===== src/rtl/rca_config_loader_pkg.sv =====
// Shared configuration for the RCA config loader: accelerator geometry,
// derived field widths and the loader FSM state encoding.
package rca_config;

  localparam int NUM_RCAS        = 4;
  localparam int NUM_READ_PORTS  = 3;
  localparam int NUM_WRITE_PORTS = 2;
  localparam int REG_ADDR_W      = 5;

  function automatic int max_int(input int a, input int b);
    return (a > b) ? a : b;
  endfunction

  localparam int RCA_ID_W   = $clog2(NUM_RCAS);
  localparam int PORT_SEL_W = max_int(1, $clog2(max_int(NUM_READ_PORTS, NUM_WRITE_PORTS)));

  typedef enum logic [2:0] {
    IDLE    = 3'd0,
    WR_SRC  = 3'd1,
    WR_DEST = 3'd2,
    SETTLE  = 3'd3,
    DONE    = 3'd4
  } loader_state_e;

endpackage


===== src/rtl/rca_config_loader_if.sv =====
// Configuration descriptor handshake between the issue logic and the loader.
interface rca_config_loader_if #(
  parameter int NUM_READ_PORTS  = rca_config::NUM_READ_PORTS,
  parameter int NUM_WRITE_PORTS = rca_config::NUM_WRITE_PORTS
);

  logic                                          cfg_valid;
  logic                                          cfg_ready;
  logic [rca_config::RCA_ID_W-1:0]               cfg_rca_id;
  logic [rca_config::REG_ADDR_W*NUM_READ_PORTS-1:0]  cfg_src_addrs;
  logic [rca_config::REG_ADDR_W*NUM_WRITE_PORTS-1:0] cfg_dest_addrs;
  logic [NUM_READ_PORTS-1:0]                     cfg_src_mask;
  logic [NUM_WRITE_PORTS-1:0]                    cfg_dest_mask;

  modport master (
    output cfg_valid,
    output cfg_rca_id,
    output cfg_src_addrs,
    output cfg_dest_addrs,
    output cfg_src_mask,
    output cfg_dest_mask,
    input  cfg_ready
  );

  modport slave (
    input  cfg_valid,
    input  cfg_rca_id,
    input  cfg_src_addrs,
    input  cfg_dest_addrs,
    input  cfg_src_mask,
    input  cfg_dest_mask,
    output cfg_ready
  );

endinterface


===== src/rtl/rca_config_loader.sv =====
// Walks an accepted descriptor through the source then destination port
// config registers of one RCA, holding that RCA busy until completion.
module rca_config_loader #(
  parameter int NUM_RCAS        = rca_config::NUM_RCAS,
  parameter int NUM_READ_PORTS  = rca_config::NUM_READ_PORTS,
  parameter int NUM_WRITE_PORTS = rca_config::NUM_WRITE_PORTS
) (
  input  logic                               clk,
  input  logic                               rst_n,
  rca_config_loader_if.slave                 cfg,
  input  logic [NUM_RCAS-1:0]                rca_inflight,
  input  logic                               flush,
  output logic                               wr_en,
  output logic [rca_config::RCA_ID_W-1:0]    rca_sel,
  output logic [rca_config::PORT_SEL_W-1:0]  w_port_sel,
  output logic                               w_src_dest_port,
  output logic [rca_config::REG_ADDR_W-1:0]  w_reg_addr,
  output logic [NUM_RCAS-1:0]                rca_busy,
  output logic                               cfg_done
);

  localparam int IDW = rca_config::RCA_ID_W;
  localparam int PSW = rca_config::PORT_SEL_W;
  localparam int AW  = rca_config::REG_ADDR_W;
  localparam logic [PSW-1:0] CNT_ONE   = PSW'(1'b1);
  localparam logic [PSW-1:0] LAST_SRC  = PSW'(NUM_READ_PORTS - 1);
  localparam logic [PSW-1:0] LAST_DEST = PSW'(NUM_WRITE_PORTS - 1);

  rca_config::loader_state_e state_r, state_s;
  logic [PSW-1:0]                  cnt_r, cnt_s;
  logic [IDW-1:0]                  id_r;
  logic [AW*NUM_READ_PORTS-1:0]    src_addrs_r;
  logic [AW*NUM_WRITE_PORTS-1:0]   dest_addrs_r;
  logic [NUM_READ_PORTS-1:0]       src_mask_r;
  logic [NUM_WRITE_PORTS-1:0]      dest_mask_r;

  logic            inflight_s;
  logic            ready_s;
  logic            accept_s;
  logic            active_s;
  logic [AW-1:0]   src_addr_s;
  logic [AW-1:0]   dest_addr_s;
  logic            src_en_s;
  logic            dest_en_s;

  // Inflight status of the RCA addressed by the offered descriptor.
  always_comb begin
    inflight_s = 1'b0;
    for (int r = 0; r < NUM_RCAS; r++) begin
      inflight_s = (cfg.cfg_rca_id == IDW'(r)) ? rca_inflight[r] : inflight_s;
    end
  end

  // Acceptance handshake.
  always_comb begin
    ready_s       = (state_r == rca_config::IDLE) && !inflight_s && !flush;
    accept_s      = cfg.cfg_valid && ready_s;
    cfg.cfg_ready = ready_s;
  end

  // Select the latched address field and enable bit of the current port.
  always_comb begin
    src_addr_s  = '0;
    src_en_s    = 1'b0;
    dest_addr_s = '0;
    dest_en_s   = 1'b0;
    for (int p = 0; p < NUM_READ_PORTS; p++) begin
      src_addr_s = (cnt_r == PSW'(p)) ? src_addrs_r[AW*p +: AW] : src_addr_s;
      src_en_s   = (cnt_r == PSW'(p)) ? src_mask_r[p] : src_en_s;
    end
    for (int p = 0; p < NUM_WRITE_PORTS; p++) begin
      dest_addr_s = (cnt_r == PSW'(p)) ? dest_addrs_r[AW*p +: AW] : dest_addr_s;
      dest_en_s   = (cnt_r == PSW'(p)) ? dest_mask_r[p] : dest_en_s;
    end
  end

  // Next-state and port counter.
  always_comb begin
    state_s = state_r;
    cnt_s   = cnt_r;
    if (flush && (state_r != rca_config::IDLE)) begin
      state_s = rca_config::IDLE;
      cnt_s   = '0;
    end else begin
      case (state_r)
        rca_config::IDLE: begin
          if (accept_s) begin
            state_s = rca_config::WR_SRC;
            cnt_s   = '0;
          end else begin
            state_s = rca_config::IDLE;
          end
        end
        rca_config::WR_SRC: begin
          if (cnt_r == LAST_SRC) begin
            state_s = rca_config::WR_DEST;
            cnt_s   = '0;
          end else begin
            cnt_s = cnt_r + CNT_ONE;
          end
        end
        rca_config::WR_DEST: begin
          if (cnt_r == LAST_DEST) begin
            state_s = rca_config::SETTLE;
            cnt_s   = '0;
          end else begin
            cnt_s = cnt_r + CNT_ONE;
          end
        end
        rca_config::SETTLE: state_s = rca_config::DONE;
        rca_config::DONE:   state_s = rca_config::IDLE;
        default: begin
          state_s = rca_config::IDLE;
          cnt_s   = '0;
        end
      endcase
    end
  end

  // State and port counter registers.
  always_ff @(posedge clk or negedge rst_n) begin
    if (!rst_n) begin
      state_r <= rca_config::IDLE;
      cnt_r   <= '0;
    end else begin
      state_r <= state_s;
      cnt_r   <= cnt_s;
    end
  end

  // Descriptor capture on accept; held for the whole sequence.
  always_ff @(posedge clk or negedge rst_n) begin
    if (!rst_n) begin
      id_r         <= '0;
      src_addrs_r  <= '0;
      dest_addrs_r <= '0;
      src_mask_r   <= '0;
      dest_mask_r  <= '0;
    end else if (accept_s) begin
      id_r         <= cfg.cfg_rca_id;
      src_addrs_r  <= cfg.cfg_src_addrs;
      dest_addrs_r <= cfg.cfg_dest_addrs;
      src_mask_r   <= cfg.cfg_src_mask;
      dest_mask_r  <= cfg.cfg_dest_mask;
    end
  end

  // Config-register write interface decoded from the current state.
  // A flush suppresses both the write strobe and the completion pulse.
  always_comb begin
    active_s        = (state_r != rca_config::IDLE);
    wr_en           = 1'b0;
    rca_sel         = '0;
    w_port_sel      = '0;
    w_src_dest_port = 1'b0;
    w_reg_addr      = '0;
    cfg_done        = 1'b0;
    rca_busy        = '0;
    if (active_s) begin
      rca_sel = id_r;
    end else begin
      rca_sel = '0;
    end
    for (int r = 0; r < NUM_RCAS; r++) begin
      rca_busy[r] = active_s && (id_r == IDW'(r));
    end
    case (state_r)
      rca_config::WR_SRC: begin
        wr_en           = src_en_s && !flush;
        w_port_sel      = cnt_r;
        w_src_dest_port = 1'b0;
        w_reg_addr      = src_addr_s;
      end
      rca_config::WR_DEST: begin
        wr_en           = dest_en_s && !flush;
        w_port_sel      = cnt_r;
        w_src_dest_port = 1'b1;
        w_reg_addr      = dest_addr_s;
      end
      rca_config::DONE: cfg_done = !flush;
      default: wr_en = 1'b0;
    endcase
  end

endmodule


===== src/flat_wrapper.sv =====
// flat-port wrapper written by rule: the top's interface ports become plain ports
module rca_config_loader_flat 
#(
  parameter int NUM_RCAS        = rca_config::NUM_RCAS,
  parameter int NUM_READ_PORTS  = rca_config::NUM_READ_PORTS,
  parameter int NUM_WRITE_PORTS = rca_config::NUM_WRITE_PORTS
)
  (clk, rst_n, rca_inflight, flush, wr_en, rca_sel, w_port_sel, w_src_dest_port, w_reg_addr, rca_busy, cfg_done, cfg_cfg_valid, cfg_cfg_rca_id, cfg_cfg_src_addrs, cfg_cfg_dest_addrs, cfg_cfg_src_mask, cfg_cfg_dest_mask, cfg_cfg_ready);
  rca_config_loader_if #(.NUM_READ_PORTS(NUM_READ_PORTS), .NUM_WRITE_PORTS(NUM_WRITE_PORTS)) cfg_i ();
  input  logic clk;
  input  logic rst_n;
  input  logic [NUM_RCAS-1:0] rca_inflight;
  input  logic flush;
  output logic wr_en;
  output logic [rca_config::RCA_ID_W-1:0] rca_sel;
  output logic [rca_config::PORT_SEL_W-1:0] w_port_sel;
  output logic w_src_dest_port;
  output logic [rca_config::REG_ADDR_W-1:0] w_reg_addr;
  output logic [NUM_RCAS-1:0] rca_busy;
  output logic cfg_done;
  input wire logic [$bits(cfg_i.cfg_valid)-1:0] cfg_cfg_valid;
  input wire logic [$bits(cfg_i.cfg_rca_id)-1:0] cfg_cfg_rca_id;
  input wire logic [$bits(cfg_i.cfg_src_addrs)-1:0] cfg_cfg_src_addrs;
  input wire logic [$bits(cfg_i.cfg_dest_addrs)-1:0] cfg_cfg_dest_addrs;
  input wire logic [$bits(cfg_i.cfg_src_mask)-1:0] cfg_cfg_src_mask;
  input wire logic [$bits(cfg_i.cfg_dest_mask)-1:0] cfg_cfg_dest_mask;
  output wire logic [$bits(cfg_i.cfg_ready)-1:0] cfg_cfg_ready;
  assign cfg_i.cfg_valid = cfg_cfg_valid;
  assign cfg_i.cfg_rca_id = cfg_cfg_rca_id;
  assign cfg_i.cfg_src_addrs = cfg_cfg_src_addrs;
  assign cfg_i.cfg_dest_addrs = cfg_cfg_dest_addrs;
  assign cfg_i.cfg_src_mask = cfg_cfg_src_mask;
  assign cfg_i.cfg_dest_mask = cfg_cfg_dest_mask;
  assign cfg_cfg_ready = cfg_i.cfg_ready;
  rca_config_loader #(.NUM_RCAS(NUM_RCAS), .NUM_READ_PORTS(NUM_READ_PORTS), .NUM_WRITE_PORTS(NUM_WRITE_PORTS)) u_core (.clk(clk), .rst_n(rst_n), .cfg(cfg_i), .rca_inflight(rca_inflight), .flush(flush), .wr_en(wr_en), .rca_sel(rca_sel), .w_port_sel(w_port_sel), .w_src_dest_port(w_src_dest_port), .w_reg_addr(w_reg_addr), .rca_busy(rca_busy), .cfg_done(cfg_done));
endmodule

===== config.mk =====
export PLATFORM = asap7
export DESIGN_NAME = rca_config_loader_flat
export DESIGN_NICKNAME = d
export VERILOG_FILES = /design/src/rtl/rca_config_loader_pkg.sv /design/src/rtl/rca_config_loader_if.sv /design/src/rtl/rca_config_loader.sv /design/src/flat_wrapper.sv
export SDC_FILE = /design/constraint.sdc
export NUM_CORES = 1
export LEC_CHECK = 0
export ABC_AREA = 1
export BUFFER_PORTS_ARGS = -buffer_cell BUFx2_ASAP7_75t_R
export CAP_MARGIN = 5
export CORE_ASPECT_RATIO = 2
export CORE_UTILIZATION = 51
export CORNER = TC
export CTS_BUF_LIST = BUFx8_ASAP7_75t_R
export CTS_CLUSTER_DIAMETER = 15
export DETAILED_ROUTE_END_ITERATION = 6
export PLACE_DENSITY = 0.82
export SYNTH_ARGS = -nofsm -noshare
export SYNTH_HDL_FRONTEND = slang
export SYNTH_SLANG_ARGS = --single-unit

===== constraint.sdc =====
# times in ps, capacitances in fF
create_clock -name clk -period 280 [get_ports clk]
set_clock_uncertainty 5 [all_clocks]
set_input_delay 42 -clock clk [delete_from_list [all_inputs] [get_ports clk]]
set_output_delay 42 -clock clk [all_outputs]
set_load 2 [all_outputs]

==> results of run 1 <==
worst min-delay path by stage:
stage	start	endpoint	slack, ps
2_1_floorplan	rst_n	u_core.cnt_r[0]	16
3_3_place_gp	cfg_cfg_src_addrs[8]	u_core.src_addrs_r[8]	64
3_5_place_dp	cfg_cfg_src_addrs[9]	u_core.src_addrs_r[9]	64
4_1_cts	cfg_cfg_src_addrs[9]	u_core.src_addrs_r[9]	12
5_1_grt	cfg_cfg_src_addrs[7]	u_core.src_addrs_r[7]	10
6_report	cfg_cfg_src_mask[0]	u_core.src_mask_r[0]	12
per-stage QoR:
step | total power [uW] | hold slack [ps]
4_1_cts | 979 | 11.6
2_1_floorplan | 709 | 15.8
3_5_place_dp | 813 | 64.2
6_report | 1010 | 11.6
3_3_place_gp | 808 | 64.2
5_1_grt | 1050 | 9.79
kinds of logic (layout without fill, tap and decap cells):
logic type             after synthesis  after routing  synth area share, %
AOI/OAI and AO/OA                   65             65                 24.6
buffers and inverters               27            111                 6.74
DFF                                 37             37                 45.7
other                                1             37                0.142
and+or+nand+nor                     75             76                 22.8
state kept, by name, indices dropped and copies added (netlist names):
| name | count |
|---|---|
| u_core.src_addrs_r | 15 |
| u_core.dest_addrs_r | 10 |
| u_core.cnt_r | 2 |
| u_core.state_r | 3 |
| u_core.dest_mask_r | 2 |
| u_core.src_mask_r | 3 |
| u_core.id_r | 2 |
metal layers:
layer  part of all wire (%)  vias to the layer above  wire length, microns  GRT usage [%]
M1                        -                      885                     -              -
M2                       31                     1278                   200           14.4
M3                       56                      134                   363           18.0
M4                      7.4                       41                    48           2.92
M5                      6.0                        0                    39           3.82
M6                        0                        0                     0              0
M7                        0                        -                     0              0
area by class of cell:
| type | count | area, sq um |
|---|---|---|
| well taps | 80 | 2.33 |
| clock inverters | 3 | 0.160 |
| clock buffers | 5 | 0.875 |
| flip-flops and latches | 37 | 14.0 |
| multi-input cells | 141 | 15.3 |
| repair buffers | 88 | 8.09 |
| fillers | 323 | 15.7 |
| tie cells | 37 | 1.62 |
| inverters | 15 | 0.744 |
placed cells by master (no fill, tap or decap), types with 9 or more instances in the layout:
cell,n
NAND2x1,41
BUFx2,41
OA21x2,37
DFFASRHQNx1,37
TIEHIx1,37
BUFx3,32
BUFx6f,14
INVx1,10
OA22x2,9
power by group:
part	total (uW)	switching, uW	internal [uW]	leakage [uW]
registers	338	66.0	272	0.00685
logic	556	241	314	0.0266
clock network	118	54.7	63.2	0.00132
timing repair:
item / 4_1_cts / 5_1_grt
resized for setup: 24 / 25
endpoints found under the setup margin: 13 / 47
setup buffers: 9 / 3
gates cloned: 0 / 5
hold buffers: 0 / 0
pin swaps: 6 / 9
==> results.sh, run 1 <==
export IMPL_core_sq_um=58.9
export IMPL_syn_area_per_cell_sq_um=0.150
export IMPL_fin_crit_sh_pct=111
export IMPL_ctsRootBufferMaster="BUFx8"
export IMPL_synth_top_area_share_pct=45.7
export IMPL_min_period_ps=311
export IMPL_row_count=40
export IMPL_drt_iter0_drc=28
export IMPL_r2r_slack_ps=7
export IMPL_hold_path_class="in -> reg"
export IMPL_seq_area_frac_synth_pct=45.7
export IMPL_wire_per_inst_microns=1.61
export IMPL_whs_path_depth=2
export IMPL_dieArea_sq_um=97.1
export IMPL_crit_fanout=4
export IMPL_cts_tree="done"
export IMPL_yosysTopAreaCell="DFFASRHQNx1"
export IMPL_crit_arrival_ps=264
export IMPL_first_pass_iters=2
export IMPL_crit_start="u_core.cnt_r[1]"
export IMPL_grt_max_degree=38
export IMPL_area_delta_synth_final_pct=40.6
export IMPL_ant_nets=0
export IMPL_critPathMaxStageDelay_ps=75
export IMPL_path_cells="INVx2 -> BUFx6f -> OR3x1 -> AND3x1 -> NAND2x1 -> AND3x1 -> BUFx3"
export IMPL_grt_pass1_vias=2298
export IMPL_dp_hpwl_microns=472
export IMPL_cts_sinks=37
export IMPL_grt_usage_pct=8.05
export IMPL_worstMarginPinSlew_ps=172
export IMPL_drive_above_1_share_pct=51.5
export IMPL_layoutNonFillerInstCount=406
export IMPL_hold_viol_final=0
export IMPL_cts_max_level=2
export IMPL_grt_overflow=0
export IMPL_vias=2338
export IMPL_synthArstFlopShare_pct=100
export IMPL_relSlewSlack_pct=46.2
export IMPL_wirelength_microns=652
export IMPL_syn_area_sq_um=30.7
export IMPL_crit_buf_inv=3
export IMPL_ir_drop_v=0.0135
export IMPL_violations="negative setup slack"
export IMPL_path_clk_slew_ps=16
export IMPL_io_pins=57
export IMPL_dpl_worst_slack_ps=3.15
export IMPL_cts_buffers=5
export IMPL_die_y_microns=13.0
export IMPL_required_ps=233
export IMPL_post_route_util_pct=73.3
export IMPL_slew_violations=0
export IMPL_reg2reg_from="u_core.state_r[1]"
export IMPL_cp_start_kind="register"
export IMPL_clock_path_buffers=2
export IMPL_path_delay_family="simple AND/OR/NAND/NOR gates"
export IMPL_setup_viol=12
export IMPL_synthDistinctLibCells=26
export IMPL_cpMostUsedCell="AND3x1"
export IMPL_p_per_area_mw_per_mm2=23400
export IMPL_yosys_top_cells_count="NAND2x1 (43), DFFASRHQNx1 (37), OA21x2 (37)"
export IMPL_maxCapViolations=0
export IMPL_final_area_sq_um=43.2
export IMPL_reg2regPathDepth=8
export IMPL_finalSetupTns_ps=-247
export IMPL_viasPerCell=5.76
export IMPL_leakagePower_uw=0.0348
export IMPL_status="finished with violations"
export IMPL_placed_cell_area_sq_um=39.0
export IMPL_path_depth=7
export IMPL_cp_endpoint="wr_en"
export IMPL_crit_path_end_kind="output pin"
export IMPL_ys_ff_latch=37
export IMPL_finalNetCount=365
export IMPL_r2r_end="u_core.dest_addrs_r[0]"
export IMPL_cpMaxStageDelayCell="DFFASRHQNx1"
export IMPL_place_inst=381
export IMPL_io_buffers=56
export IMPL_worstSkewPairLatency_ps=48
export IMPL_grt_pass1_wl_microns=1010
export IMPL_drc=0
export IMPL_ys_flop_type="DFFASRHQNx1"
export IMPL_setup_ws_ps=-31.3
export IMPL_dieWidth_microns=7.49
export IMPL_fmax_mhz=3210
export IMPL_synth_area_leaders="DFFASRHQNx1 (46%), OA21x2 (12%), NAND2x1 (12%), OA22x2 (4.3%), NOR2x1 (3.1%)"
export IMPL_initial_core_util_pct=52.1
export IMPL_crit_type="reg -> out"
export IMPL_gp_congestion=0.510
export IMPL_rsz0062_at_grt="yes"
export IMPL_syn_inst=205
export IMPL_yosysWarnings=1
export IMPL_yosysMostFrequentCell="NAND2x1"
export IMPL_antenna_diode_count=0
Note: power is estimated with default switching activity, not from simulation.
==> run 2: changes to the inputs <==
Settings changed: SETUP_SLACK_MARGIN from default to 40.0.
==> run 2 against run 1 <==
The flow still finishes with violations (negative setup slack). Clock power barely moved. Final cell count increased by 2.2%. Register-to-register slack lost 16 ps. First-iteration DRC count down 21%. Hold slack worse by 0.49 ps. Critical path type unchanged. Highest routed layer unchanged.
==> results.sh, run 2 (synthesis gave the netlist of run 1 again) <==
export IMPL_fmax_mhz=3160
export IMPL_cts_sinks=37
export IMPL_die_y_microns=13.0
export IMPL_area_delta_synth_final_pct=47.2
export IMPL_fin_crit_sh_pct=113
export IMPL_cts_tree="done"
export IMPL_ctsRootBufferMaster="BUFx8"
export IMPL_crit_path_end_kind="output pin"
export IMPL_relSlewSlack_pct=49.0
export IMPL_final_area_sq_um=45.2
export IMPL_setup_ws_ps=-36.8
export IMPL_violations="negative setup slack"
export IMPL_path_cells="INVx2 -> NAND2x1 -> BUFx3 -> OA22x2 -> OAI22x1 -> BUFx2"
export IMPL_slew_violations=0
export IMPL_cp_start_kind="register"
export IMPL_wirelength_microns=679
export IMPL_min_period_ps=317
export IMPL_drive_above_1_share_pct=54.0
export IMPL_crit_fanout=6
export IMPL_hold_start="cfg_cfg_dest_addrs[1]"
export IMPL_drc=0
export IMPL_first_pass_iters=3
export IMPL_dieArea_sq_um=97.1
export IMPL_vias=2339
export IMPL_grt_usage_pct=8.95
export IMPL_finalSetupTns_ps=-332
export IMPL_leakagePower_uw=0.0397
export IMPL_worstMarginPinSlew_ps=163
export IMPL_dpl_worst_slack_ps=6.86
export IMPL_required_ps=233
export IMPL_clock_path_buffers=2
export IMPL_p_per_area_mw_per_mm2=23200
export IMPL_gp_congestion=0.510
export IMPL_drt_iter0_drc=22
export IMPL_path_clk_slew_ps=16
export IMPL_wire_per_inst_microns=1.64
export IMPL_io_pins=57
export IMPL_dp_hpwl_microns=481
export IMPL_viasPerCell=5.64
export IMPL_grt_overflow=0
export IMPL_cpMaxStageDelayCell="DFFASRHQNx1"
export IMPL_reg2reg_from="u_core.state_r[1]"
export IMPL_placed_cell_area_sq_um=39.0
export IMPL_io_buffers=56
export IMPL_grt_pass1_wl_microns=1100
export IMPL_critPathMaxStageDelay_ps=79
export IMPL_grt_max_degree=38
export IMPL_reg_largest_list="u_core.src_addrs_r (15), u_core.dest_addrs_r (10)"
export IMPL_maxCapViolations=0
export IMPL_ir_drop_v=0.0122
export IMPL_ant_nets=0
export IMPL_status="finished with violations"
export IMPL_postCtsHoldBufs=0
export IMPL_initial_core_util_pct=52.1
export IMPL_final_common_cell="BUFx2"
export IMPL_crit_start="u_core.cnt_r[0]"
export IMPL_hold_viol_final=0
export IMPL_core_sq_um=58.9
export IMPL_worstSkewPairLatency_ps=47
export IMPL_antenna_diode_count=0
export IMPL_power_total_uw=1050
export IMPL_wirelength_m2_microns=199
export IMPL_rsz0062_at_grt="yes"
export IMPL_whs_ps=11.2
export IMPL_row_count=40
export IMPL_finalNetCount=374
export IMPL_dr_wl_m4_microns=53
export IMPL_crit_arrival_ps=270
export IMPL_cts_max_level=2
export IMPL_largest_reg_flops=15
export IMPL_largest_register="u_core.src_addrs_r"
export IMPL_grt_pass1_vias=2439
export IMPL_cts_buffers=5
export IMPL_wl_m3_microns=385
export IMPL_setup_viol=21
export IMPL_crit_type="reg -> out"
export IMPL_dieWidth_microns=7.49
export IMPL_hold_path_class="in -> reg"
export IMPL_final_cell_mix="BUFx2 (46), NAND2x1 (37), OA21x2 (37), DFFASRHQNx1 (37), TIEHIx1 (37)"
-- run 2: final timing paths --
path                                          endpoint  slack [ps]  cells after the start
worst max-delay path                     w_reg_addr[2]         -37                      6
worst min-delay path            u_core.dest_addrs_r[1]          11                      2
worst max register to register  u_core.src_addrs_r[13]          -9                     10
worst min register to register   u_core.src_addrs_r[8]          64                      2
max in group asynchronous              u_core.cnt_r[0]         219                      1
min in group asynchronous               u_core.id_r[1]          15                      1
-- run 2: per-layer routing --
layer	share of wire [%]	up-vias	GRT usage, %
M7	0	-	0
M6	0	0	0
M5	6.0	0	4.07
M4	7.8	44	2.63
M3	57	137	20.5
M2	29	1257	16.2
M1	-	901	-
-- run 2: through the flow --
stage          instances  util (%)
2_1_floorplan        241         -
3_3_place_gp         381      66.1
3_5_place_dp         381      66.1
4_1_cts              410      74.5
5_1_grt              415      76.7
6_report             415      76.7
-- run 2: worst max-delay path, delay by kind of cell (launching register included) --
kind / cells / cell delay, ps
AOI/OAI and AO/OA: 2 / 44
and+or+nand+nor: 1 / 20
DFF: 1 / 79
buffers and inverters: 3 / 78
-- run 2: what timing repair did --
action / CTS / global route
setup buffers: 16 / 5
endpoints found under the setup margin: 50 / 53
pin swaps: 9 / 4
gates cloned: 5 / 0
resized for setup: 47 / 17
hold endpoints to repair: 0 / 0
-- run 2: final cells by class --
type                    instances  area (sq um)
fillers                       282          13.7
repair buffers                 98          9.97
clock buffers                   5         0.875
tie cells                      37          1.62
clock inverters                 3         0.131
well taps                      80          2.33
inverters                      15         0.773
multi-input cells             140          15.5
flip-flops and latches         37          14.0
-- run 2: report_power, final --
group	leakage, uW	switching, uW	internal (uW)
Sequential	0.00685	69.0	272
Clock	0.00127	52.3	62.7
Combinational	0.0315	253	340
Total	0.0397	375	675
==> run 3: changes to the inputs <==
Settings changed: BUFFER_PORTS_ARGS -buffer_cell BUFx2_ASAP7_75t_R to default, CELL_PAD_IN_SITES_DETAIL_PLACEMENT from default to 1, CELL_PAD_IN_SITES_GLOBAL_PLACEMENT from default to 1, CORE_UTILIZATION 51 to 46, DONT_BUFFER_PORTS from default to 1, PLACE_DENSITY 0.82 to 0.81.
==> run 3 against run 2 <==
The flow still finishes with violations (negative setup slack). Maximum frequency rose by 9.0%. First-iteration DRC count rose to 2.9 times the previous value. Utilization shrank 4.9 points. Critical endpoint unchanged.
==> results.sh, run 3 (synthesis gave the netlist of run 1 again) <==
export IMPL_status="finished with violations"
export IMPL_violations="negative setup slack"
export IMPL_clock_path_buffers=2
export IMPL_crit_fanout=7
export IMPL_wire_per_inst_microns=2.38
export IMPL_final_cell_mix="OA21x2 (37), DFFASRHQNx1 (37), TIEHIx1 (37)"
export IMPL_rsz0062_at_grt="yes"
export IMPL_dieArea_sq_um=105
export IMPL_maxCapViolations=0
export IMPL_worstMarginPinSlew_ps=169
export IMPL_multi_input_area_sq_um=16.5
export IMPL_hold_viol_final=0
export IMPL_crit_path_end_kind="output pin"
export IMPL_slew_violations=0
export IMPL_fin_crit_sh_pct=104
export IMPL_path_clk_slew_ps=16
export IMPL_die_y_microns=13.6
export IMPL_reg_largest_list="u_core.src_addrs_r (15), u_core.dest_addrs_r (10)"
export IMPL_area_delta_synth_final_pct=51.8
export IMPL_initial_core_util_pct=47.3
export IMPL_cts_sinks=37
export IMPL_worstSkewPairLatency_ps=48
export IMPL_grt_pass1_vias=2568
export IMPL_cts_max_level=2
export IMPL_dieWidth_microns=7.78
export IMPL_critPathMaxStageDelay_ps=72
export IMPL_r2r_slack_ps=-7
export IMPL_regArea_sq_um=14.0
export IMPL_antenna_diode_count=0
export IMPL_crit_arrival_ps=243
export IMPL_p_per_area_mw_per_mm2=23700
export IMPL_post_route_util_pct=71.8
export IMPL_n_fill_cell=475
export IMPL_grt_overflow=0
export IMPL_wirelength_microns=972
export IMPL_io_pins=57
export IMPL_drt_iter0_drc=63
export IMPL_ir_drop_v=0.0141
export IMPL_grt_max_degree=38
export IMPL_hold_path_class="in -> reg"
export IMPL_setup_viol=31
export IMPL_crit_type="reg -> out"
export IMPL_ant_nets=0
export IMPL_cpMaxStageDelayCell="DFFASRHQNx1"
export IMPL_drive_above_1_share_pct=58.6
export IMPL_grt_usage_pct=10.9
export IMPL_cts_tree="done"
export IMPL_power_total_uw=1100
export IMPL_cts_buffers=5
export IMPL_relSlewSlack_pct=47.2
export IMPL_finalNetCount=363
export IMPL_first_pass_iters=3
export IMPL_largest_register="u_core.src_addrs_r"
export IMPL_whs_ps=7.66
export IMPL_core_sq_um=64.9
export IMPL_required_ps=233
export IMPL_gp_congestion=0.505
export IMPL_path_cells="BUFx3 -> NAND2x2 -> OA22x2 -> OA21x2 -> OAI22x1"
export IMPL_leakagePower_uw=0.0430
export IMPL_io_buffers=0
export IMPL_fmax_mhz=3440
export IMPL_row_count=42
export IMPL_ctsRootBufferMaster="BUFx8"
export IMPL_drc=0
export IMPL_min_period_ps=290
export IMPL_grt_pass1_wl_microns=1370
export IMPL_vias=2464
export IMPL_dp_hpwl_microns=475
export IMPL_viasPerCell=6.04
export IMPL_largest_reg_flops=15
export IMPL_cp_start_kind="register"
export IMPL_setup_ws_ps=-10.5
-- run 3: cell types whose count changed in the layout (fill, tap and decap cells not counted), sizes merged --
cell	before	now
BUF	103	92
-- run 3: worst paths after layout --
check | start | end | cells after the start
max | u_core.cnt_r[0] | w_reg_addr[2] | 5
min | flush | u_core.state_r[2] | 2
max reg2reg | u_core.state_r[1] | u_core.dest_addrs_r[0] | 10
min reg2reg | u_core.dest_mask_r[0] | u_core.dest_mask_r[0] | 2
max in group asynchronous | rst_n | u_core.src_addrs_r[12] | 1
min in group asynchronous | rst_n | u_core.dest_addrs_r[8] | 1
-- run 3: power by group --
part	total [uW]	switching, uW	internal [uW]	leakage, uW
clock network	118	55.1	63.2	0.00132
registers	352	79.6	272	0.00685
logic	634	280	354	0.0348
-- run 3: worst max-delay path, delay by kind of cell (launching register included) --
kind | cells | cell delay [ps]
DFF | 1 | 72
and+or+nand+nor | 1 | 21
buffers and inverters | 1 | 31
AOI/OAI and AO/OA | 3 | 69
-- run 3: per-stage QoR --
stage | setup WS (ps) | setup TNS [ps] | std cells | cell area (sq um)
final | -10.5 | -129 | 408 | 46.6
after global routing | -16.9 | -481 | 408 | 46.6
after CTS | -5.17 | -21.7 | 402 | 45.1
after detailed placement | 5.69 | 0 | 324 | 34.8
after global placement | 11.1 | 0 | 324 | 34.8
after floorplan | 9.51 | 0 | 241 | 32.4
-- run 3: routing by layer --
| layer | routed length [microns] | vias up | global-route usage [%] |
|---|---|---|---|
| M7 | 0 | - | 0 |
| M6 | 0 | 0 | 0 |
| M5 | 51 | 0 | 3.86 |
| M4 | 71 | 39 | 2.99 |
| M3 | 576 | 160 | 27.0 |
| M2 | 273 | 1386 | 18.2 |
| M1 | - | 879 | - |
-- run 3: layout make-up --
type                       instances  share of cell area [%]
inverter                          15                    1.66
tap                               84                    5.26
multi-input combinational        140                    35.4
tie                               37                    3.47
timing repair buffer              87                    21.9
sequential                        37                    30.1
clock inverter                     3                   0.344
clock buffer                       5                    1.88
-- run 3: repair_timing --
item	CTS	global route
endpoints found under the hold margin	69	0
pin swaps	20	13
hold buffers	33	0
gates cloned	9	0
setup endpoints to repair	49	53
gates resized for setup	52	16
setup buffers	28	6
